<file path="src/rtl/vga_timing_gen.sv">
// VGA raster timing: pixel-enable divider plus h/v counters with decoded syncs and blanking.
// All outputs decode directly from the counter registers (zero latency); free-running, no backpressure.
module vga_timing_gen #(
  parameter int H_VISIBLE = 640,
  parameter int H_FP      = 16,
  parameter int H_SYNC    = 96,
  parameter int H_BP      = 48,
  parameter int V_VISIBLE = 480,
  parameter int V_FP      = 10,
  parameter int V_SYNC    = 2,
  parameter int V_BP      = 33,
  parameter int CLK_DIV   = 4
) (
  input  logic       clk,
  input  logic       rst_n,
  output logic       pix_tick,
  output logic       hsync,
  output logic       vsync,
  output logic       video_on,
  output logic [9:0] pix_x,
  output logic [9:0] pix_y,
  output logic       line_start,
  output logic       frame_start
);

  localparam logic [9:0] H_MAX     = 10'(H_VISIBLE + H_FP + H_SYNC + H_BP - 1);
  localparam logic [9:0] V_MAX     = 10'(V_VISIBLE + V_FP + V_SYNC + V_BP - 1);
  localparam logic [9:0] H_VIS     = 10'(H_VISIBLE);
  localparam logic [9:0] V_VIS     = 10'(V_VISIBLE);
  localparam logic [9:0] H_SYNC_LO = 10'(H_VISIBLE + H_FP);
  localparam logic [9:0] H_SYNC_HI = 10'(H_VISIBLE + H_FP + H_SYNC - 1);
  localparam logic [9:0] V_SYNC_LO = 10'(V_VISIBLE + V_FP);
  localparam logic [9:0] V_SYNC_HI = 10'(V_VISIBLE + V_FP + V_SYNC - 1);
  localparam logic [3:0] DIV_LAST  = 4'(CLK_DIV - 1);

  logic [3:0] div_q, div_d;
  logic [9:0] h_count_q, h_count_d;
  logic [9:0] v_count_q, v_count_d;

  // With CLK_DIV=1 the divider sits at 0 == DIV_LAST, so the tick is permanently high.
  assign pix_tick = (div_q == DIV_LAST);

  always_comb begin
    div_d     = div_q + 4'd1;
    h_count_d = h_count_q;
    v_count_d = v_count_q;
    if (pix_tick) begin
      div_d = '0;
      if (h_count_q == H_MAX) begin
        h_count_d = '0;
        if (v_count_q == V_MAX) begin
          v_count_d = '0;
        end else begin
          v_count_d = v_count_q + 10'd1;
        end
      end else begin
        h_count_d = h_count_q + 10'd1;
      end
    end
  end

  always_ff @(posedge clk) begin
    if (!rst_n) begin
      div_q     <= '0;
      h_count_q <= '0;
      v_count_q <= '0;
    end else begin
      div_q     <= div_d;
      h_count_q <= h_count_d;
      v_count_q <= v_count_d;
    end
  end

  assign pix_x       = h_count_q;
  assign pix_y       = v_count_q;
  assign video_on    = (h_count_q < H_VIS) && (v_count_q < V_VIS);
  assign hsync       = !((h_count_q >= H_SYNC_LO) && (h_count_q <= H_SYNC_HI));
  assign vsync       = !((v_count_q >= V_SYNC_LO) && (v_count_q <= V_SYNC_HI));
  assign line_start  = pix_tick && (h_count_q == 10'd0);
  assign frame_start = line_start && (v_count_q == 10'd0);

endmodule

</file>
<file path="config.mk">
export PLATFORM = ihp-sg13g2
export DESIGN_NAME = vga_timing_gen
export DESIGN_NICKNAME = d
export VERILOG_FILES = /design/src/rtl/vga_timing_gen.sv
export SDC_FILE = /design/constraint.sdc
export NUM_CORES = 1
export LEC_CHECK = 0
export BUFFER_PORTS_ARGS = -buffer_cell sg13g2_buf_2
export CORE_ASPECT_RATIO = 1.25
export CORE_MARGIN = 20
export CORE_UTILIZATION = 30
export CTS_CLUSTER_DIAMETER = 40
export DETAILED_ROUTE_END_ITERATION = 6
export GPL_TIMING_DRIVEN = 0
export HOLD_SLACK_MARGIN = 0.1
export SLEW_MARGIN = 5
export SYNTH_ARGS = -nofsm -noshare
export SYNTH_HDL_FRONTEND = slang
export SYNTH_SLANG_ARGS = --single-unit
</file>
<file path="constraint.sdc">
create_clock -name clk -period 1 [get_ports clk]
set_input_delay 0.1 -clock clk [delete_from_list [all_inputs] [get_ports clk]]
set_output_delay 0.1 -clock clk [all_outputs]
set_load 0.03 [all_outputs]
</file>
== Word-level counts from Yosys, hierarchy flattened ==
Index checks and enable logic that the tools add are counted.

* Register bits after elaboration: 24
* Bits of input ports: 2
* Logic and storage cells: 29
* Output and inout bits: 26

* $add $sub $neg: 3
* $lt $le $gt $ge: 6
* Reductions and logical operators: 11
* Multiplexer cells: 2
* Bitwise operators: 1
* Equal/unequal tests: 3

{| class="wikitable"
|+ Operators by type and width
! cell !! count
|-
| $add 10x1->10 const B || 2
|-
| $eq 10x10->1 const B || 2
|-
| $logic_not 10->1 || 2
|-
| $mux 10 || 2
|-
| $ge 10x10->1 const B || 1
|-
| $ge 10x9->1 const B || 1
|-
| $le 10x10->1 const B || 1
|-
| $le 10x9->1 const B || 1
|-
| $lt 10x10->1 const B || 1
|-
| $lt 10x9->1 const B || 1
|-
| $logic_and 1x1->1 || 5
|-
| $add 4x1->4 const B || 1
|-
| $eq 4x2->1 const B || 1
|-
| $logic_not 1->1 || 2
|-
| $reduce_and 2->1 || 1
|-
| $reduce_or 2->1 || 1
|-
| $not 1->1 || 1
|}

== Logic depth before layout (Yosys ltp) ==
Gate-level depths: netlist (run 1).

* Depth in word-level cells: 3
* Depth in mapped cells: 6
* Gate-level depth less buffers: 5

== Worst setup path after synthesis (run 1) ==
OpenSTA, ideal clock, no wires.

* Path kind: register -> register
* Start point: register h_count_q[1] (netlist: pix_x[1])
* End point: register v_count_q[8] (netlist: pix_y[8])
* Stages on the path, launching flop included: 6
* Period minus slack after synthesis: 1.256 ns
* Arrival time: 1.132 ns
* Required time: 0.876 ns
* Setup time: 0.124 ns
* Buffers on the path: 0
* Path slack: -0.256 ns
* Cell sequence: dfrbpq_1 > and4_1 > nand3_1 > or4_1 > or3_1 > a21oi_1

* Word-level cells in the longest chain between the ends: 2

{| class="wikitable"
|+ RTL lines
! element !! RTL line !! text
|-
| from (decl) || 37 || <nowiki>logic [9:0] h_count_q, h_count_d;</nowiki>
|-
| from (signal assigned) || 69 || <nowiki>h_count_q <= h_count_d;</nowiki>
|-
| $eq 10x10->1 || 49 || <nowiki>if (h_count_q == H_MAX) begin</nowiki>
|-
| $reduce_and 2->1 (no line) || n/a ||
|-
| to (signal assigned) || 70 || <nowiki>v_count_q <= v_count_d;</nowiki>
|-
| to (decl) || 38 || <nowiki>logic [9:0] v_count_q, v_count_d;</nowiki>
|}

Every way passes these cells.
A chain may end at the register's enable or synchronous reset.

== Worst setup path in the final report (run 1) ==
* Start point: register h_count_q[7] (netlist: pix_x[7])
* End point: register v_count_q[8] (netlist: pix_y[8])

Same word-level chain as after synthesis.

==> impl_metrics.json, run 1 <==
{
  "endpoint_kind": "flip-flop",
  "ys_seq_elements": 24,
  "hpwl_microns": 3380,
  "first_pass_iters": 4,
  "initialDrtViolationCount": 40,
  "clkTransAtPathRegs_ns": 0.05,
  "drive_gt1_share_pct": 37.5,
  "outcome": "complete, but fails checks",
  "die_w_microns": 119,
  "ys_top_cells_by_area": "dfrbpq_1, nor2_1, xnor2_1, xor2_1, nand2_1",
  "route.detailed.drc": 0,
  "grt_overflow": 0,
  "crit_fanout": 6,
  "vias": 1267,
  "postRouteAntennaNets": 0,
  "setup_slack_ns": -0.155,
  "powerDensity_mw_per_mm2": 520,
  "worstSetupEndpoint": "pix_y[8]",
  "reg2reg_slack_ns": -0.16,
  "antennaDiodeCount": 0,
  "via_per_inst": 5.11,
  "clock_sinks": 24,
  "gp_congestion": 0.513,
  "worst_slew_pin_slew_ns": 0.195,
  "wl_per_cell_microns": 21.2,
  "ys_seq_area_share_pct": 49.8,
  "min_path_type": "input pin to flip-flop",
  "whs_ns": 0.218,
  "synthCells": 140,
  "cap_violations": 0,
  "core_sq_mm": 0.00744,
  "r2r-start": "pix_x[7]",
  "grt_pass1_vias": 1262,
  "synth_most_common_cell": "dfrbpq_1",
  "cp.arrival_ns": 1.23,
  "cp.required_ns": 1.07,
  "fanout_violations": 0,
  "grt_util_all_layers_pct": 4.49,
  "fmax_mhz": 866,
  "clock_skew_ns": 0.00613,
  "post-route-min-period_ns": 1.16,
  "setup_viol": 18,
  "die_height_microns": 139,
  "wl_metal3_microns": 2100,
  "period_share_pct": 116,
  "cts_tree": "built",
  "netlist_area_sq_mm": 0.00236,
  "cts_buffers": 5,
  "nFillCells": 462,
  "final_cell_area_sq_mm": 0.00351,
  "antenna_found_initial": 0,
  "rr_worst_depth": 8,
  "htree_levels": 2,
  "synth_top_flop_cell": "dfrbpq_1",
  "worstSetupPathType": "flip-flop to flip-flop",
  "area_growth_pct": 48.9,
  "relSlewSlack_pct": 92.2,
  "post_dp_cell_area_sq_mm": 0.00280,
  "cp-start-kind": "flip-flop",
  "synth_cell_type_count": 29,
  "yosys-top-cells-count": "dfrbpq_1, nor2_1, nand2_1, xnor2_1",
  "vdd_drop_max_mv": 3.16,
  "rows": 25,
  "syn_area_per_cell_sq_um": 16.9,
  "synth_top_area_share_pct": 49.8,
  "synth_largest_area_cell": "dfrbpq_1",
  "grt_setup_unrepaired": "yes",
  "drt-metal2-wl_microns": 3030,
  "portBuffers": 27,
  "root_buffer": "buf_4",
  "nWellTaps": 0,
  "rr_endpoint": "pix_y[8]",
  "final_nets": 249,
  "wl_metal4_microns": 128,
  "grt_pass1_wl_microns": 8140,
  "grt_start_max_net_pins": 9,
  "drt-total-wl_microns": 5260,
  "start_util_pct": 31.7,
  "final-hold-violation-count": 0,
  "finalMaxSlewViolations": 0,
  "p_leak_nw": 261,
  "violations": "negative setup slack",
  "cp-startpoint": "pix_x[7]",
  "io_pins": 28,
  "dieArea_sq_mm": 0.0166,
  "ys_warn_count": 1,
  "clk_latency_ns": 0.19,
  "clock_path_buffers": 2
}
[layout by cell type (no fill, tap or decap), drive strengths merged, types with 2 or more instances in the layout]
cell type | Yosys | routed
inv | 5 | 5
nand3 | 6 | 6
and2 | 7 | 7
tiehi | 1 | 24
and4 | 3 | 3
nor2 | 23 | 23
dfrbpq | 24 | 24
nand3b | 2 | 2
nor4 | 7 | 7
a21oi | 3 | 3
nand4 | 6 | 6
nor3 | 4 | 4
nand2 | 11 | 11
xnor2 | 11 | 11
o21ai | 7 | 7
or2 | 2 | 2
xor2 | 7 | 7
buf | 3 | 87
or4 | 3 | 3
[state kept, by name, indices dropped and copies added (netlist names)]
| name | flops |
|---|---|
| pix_y | 10 |
| pix_x | 10 |
| div_q | 4 |
[how the worst min path moves through the flow]
stage	from	end	slack, ns	cells past startpoint
after floorplan	rst_n	div_q[2]	0.19	1
after global placement	div_q[0]	div_q[0]	0.27	1
after detailed placement	div_q[0]	div_q[0]	0.28	1
after CTS	rst_n	pix_y[0]	0.20	4
after global routing	rst_n	pix_y[0]	0.22	4
final	rst_n	pix_y[0]	0.22	4
[logic make-up (layout without fill, tap and decap cells)]
family          after synthesis  in the layout  share of synthesized area (%)
compound gates               10             10                           3.84
other cells                   1             24                          0.307
flops                        24             24                           49.8
mux                           1              1                          0.846
xor+xnor                     18             18                           11.1
buf+inv                       8             93                           3.07
simple gates                 78             78                           31.1
[report_power, final]
part | switching [mW] | internal, mW
Clock | 0.214 | 0.218
Sequential | 0.00449 | 1.31
Combinational | 0.0478 | 0.0344
Total | 0.267 | 1.56
[timing repair]
| action | 4_1_cts | 5_1_grt |
|---|---|---|
| hold buffers | 1 | 0 |
| endpoints found under the hold margin | 1 | 0 |
| endpoints found under the setup margin | 19 | 23 |
| pin swaps | 24 | 18 |
| setup buffers | 39 | 9 |
| gates resized for setup | 34 | 24 |
[stage by stage]
| step | utilization [%] | setup TNS [ns] | std cells | setup slack, ns | power [mW] |
|---|---|---|---|---|---|
| 2_1_floorplan | - | -1.02 | 163 | -0.177 | 1.37 |
| 3_3_place_gp | 37.5 | -2.02 | 190 | -0.259 | 1.39 |
| 3_5_place_dp | 37.7 | -3.21 | 192 | -0.332 | 1.39 |
| 4_1_cts | 44.3 | -1.39 | 239 | -0.123 | 1.84 |
| 5_1_grt | 47.2 | -3.31 | 248 | -0.213 | 1.89 |
| 6_report | 47.2 | -1.76 | 248 | -0.155 | 1.83 |
[final cells by class]
class | instances | area, sq um | area share [%]
multi-input combinational | 107 | 1200 | 34.2
clock buffer | 8 | 94.3 | 2.68
timing repair buffer | 78 | 780 | 22.2
buffer | 2 | 21.8 | 0.620
tie | 24 | 174 | 4.96
inverter | 5 | 32.7 | 0.929
sequential | 24 | 1210 | 34.4
[layer usage]
layer | track usage, % | share of wire [%] | up-vias
Metal5 | 0 | 0 | -
Metal4 | 0 | 2.4 | 0
Metal3 | 6.89 | 40 | 24
Metal2 | 11.6 | 58 | 551
Metal1 | - | - | 692
[critical path, cell delays in order (launching register included)]
cell	delay, ns
dfrbpq_2	0.22
inv_4	0.04
nand4_1	0.12
buf_4	0.11
buf_8	0.08
or4_1	0.21
buf_4	0.10
o21ai_1	0.09
a21oi_1	0.07
Power figures use the tool's default switching activity.
==> inputs of run 2 (changes only) <==
--- a/config.mk
+++ b/config.mk
@@ -13,6 +13,8 @@
 export DETAILED_ROUTE_END_ITERATION = 6
 export GPL_TIMING_DRIVEN = 0
 export HOLD_SLACK_MARGIN = 0.1
+export REMOVE_ABC_BUFFERS = 1
+export SETUP_SLACK_MARGIN = 0.05
 export SLEW_MARGIN = 5
 export SYNTH_ARGS = -nofsm -noshare
 export SYNTH_HDL_FRONTEND = slang
==> run 2 against run 1 <==
Effect of this change:
- the run still ends with negative setup slack unresolved
- via count rose by 0.87%
- sequential share of layout area fell by 1.0 points
- non-clock buffer count rose by 4
- sequential cell count did not move
- global-route usage fell by 0.17 points
- worst setup slack got worse by 0.0087 ns
- critical endpoint is now frame_start
- largest cell class is now multi-input combinational cells
==> impl_metrics.json, run 2 (synthesis results as in run 1) <==
{
  "postRouteAntennaNets": 0,
  "die_height_microns": 139,
  "via_per_inst": 5.13,
  "antenna_found_initial": 0,
  "grt_pass1_wl_microns": 7880,
  "nWellTaps": 0,
  "grt_pass1_vias": 1290,
  "final_cell_mix": "buf_2, buf_1, tiehi, dfrbpq_2, nor2_1",
  "multiInputGateArea_sq_mm": 0.00122,
  "io_pins": 28,
  "dp_cells": 190,
  "drt-total-wl_microns": 5430,
  "whs_ns": 0.109,
  "wl_metal3_microns": 2230,
  "powerDensity_mw_per_mm2": 498,
  "cp.required_ns": 0.90,
  "grt_setup_unrepaired": "yes",
  "finalMaxSlewViolations": 0,
  "drive_gt1_share_pct": 42.6,
  "htree_levels": 2,
  "p_leak_nw": 262,
  "gp_congestion": 0.507,
  "clk_latency_ns": 0.20,
  "first_pass_iters": 4,
  "final-hold-violation-count": 0,
  "cap_violations": 0,
  "fanout_violations": 0,
  "clock_skew_ns": 0.00123,
  "portBuffers": 27,
  "nFillCells": 442,
  "core_sq_mm": 0.00744,
  "clkTransAtPathRegs_ns": 0.05,
  "vias": 1278,
  "grt_start_max_net_pins": 9,
  "cts_buffers": 5,
  "post-route-min-period_ns": 1.16,
  "setup_viol": 20,
  "clock_sinks": 24,
  "violations": "negative setup slack",
  "die_w_microns": 119,
  "period_share_pct": 116,
  "regArea_sq_mm": 0.00121,
  "cts_tree": "built",
  "final_common_cell": "buf_2",
  "wl_metal4_microns": 166,
  "final_nets": 253,
  "antennaDiodeCount": 0,
  "grt_overflow": 0,
  "root_buffer": "buf_4",
  "crit_fanout": 3,
  "drt-metal2-wl_microns": 3030,
  "min_path_type": "input pin to flip-flop",
  "rows": 25,
  "dieArea_sq_mm": 0.0166,
  "worst_slew_pin_slew_ns": 0.225,
  "grt_util_all_layers_pct": 4.32,
  "setup_slack_ns": -0.164,
  "area_growth_pct": 53.8,
  "start_util_pct": 31.7,
  "worstSetupPathType": "flip-flop to primary output",
  "endpoint_kind": "primary output",
  "hpwl_microns": 3290,
  "vdd_drop_max_mv": 5.86,
  "p_total_mw": 1.81,
  "stdcell_count": 249,
  "initialDrtViolationCount": 40,
  "wl_per_cell_microns": 21.8,
  "relSlewSlack_pct": 91.0,
  "route.detailed.drc": 0,
  "fmax_mhz": 859,
  "outcome": "complete, but fails checks",
  "cp.arrival_ns": 1.06,
  "clock_path_buffers": 2,
  "cp-start-kind": "flip-flop"
}
run 2: path summary, 6_finish.rpt:
check / startpoint / to / slack, ns / cells after the start
hold reg to reg: pix_y[8] / pix_y[8] / 0.34 / 2
setup / recovery: div_q[2] / frame_start / -0.16 / 6
setup reg to reg: div_q[1] / pix_y[8] / -0.16 / 6
hold / removal: rst_n / pix_y[5] / 0.11 / 3
run 2: report_power, final:
part	total (mW)	internal [mW]	switching, mW
logic	0.0974	0.0476	0.0498
registers	1.32	1.31	0.00497
clock network	0.396	0.185	0.211
run 2: timing repair:
item / in CTS / in global routing
resized for setup: 54 / 34
setup buffers: 40 / 17
pin swaps: 28 / 27
endpoints found under the hold margin: 1 / 0
setup endpoints to repair: 23 / 25
hold buffers: 1 / 0
run 2: final cells by class:
type	instances	area share [%]
Timing Repair Buffer	84	25.2
Multi-Input combinational cell	107	33.7
Tie cell	24	4.80
Inverter	5	0.900
Clock buffer	5	2.00
Sequential cell	24	33.4
run 2: metal layers:
layer | global-route usage, % | up-vias | part of all wire, %
Metal1 | - | 699 | -
Metal2 | 11.1 | 549 | 56
Metal3 | 6.70 | 30 | 41
Metal4 | 0 | 0 | 3.1
Metal5 | 0 | - | 0
run 2: critical path: stages (launching register included):
cell	delay, ns
dfrbpq_2	0.20
nor2_2	0.08
buf_2	0.09
and2_2	0.12
and4_1	0.17
and2_2	0.12
buf_8	0.08
run 2: stage by stage:
stage                     setup WS, ns  cell area, sq um  utilization (%)  TNS (ns)
after global routing            -0.236              3630             48.8     -3.50
after CTS                       -0.159              3360             45.2     -1.36
final                           -0.164              3630             48.8     -1.92
after global placement          -0.528              2730             36.7     -5.84
after floorplan                 -0.344              2480                -     -3.39
after detailed placement        -0.405              2750             37.0     -4.21
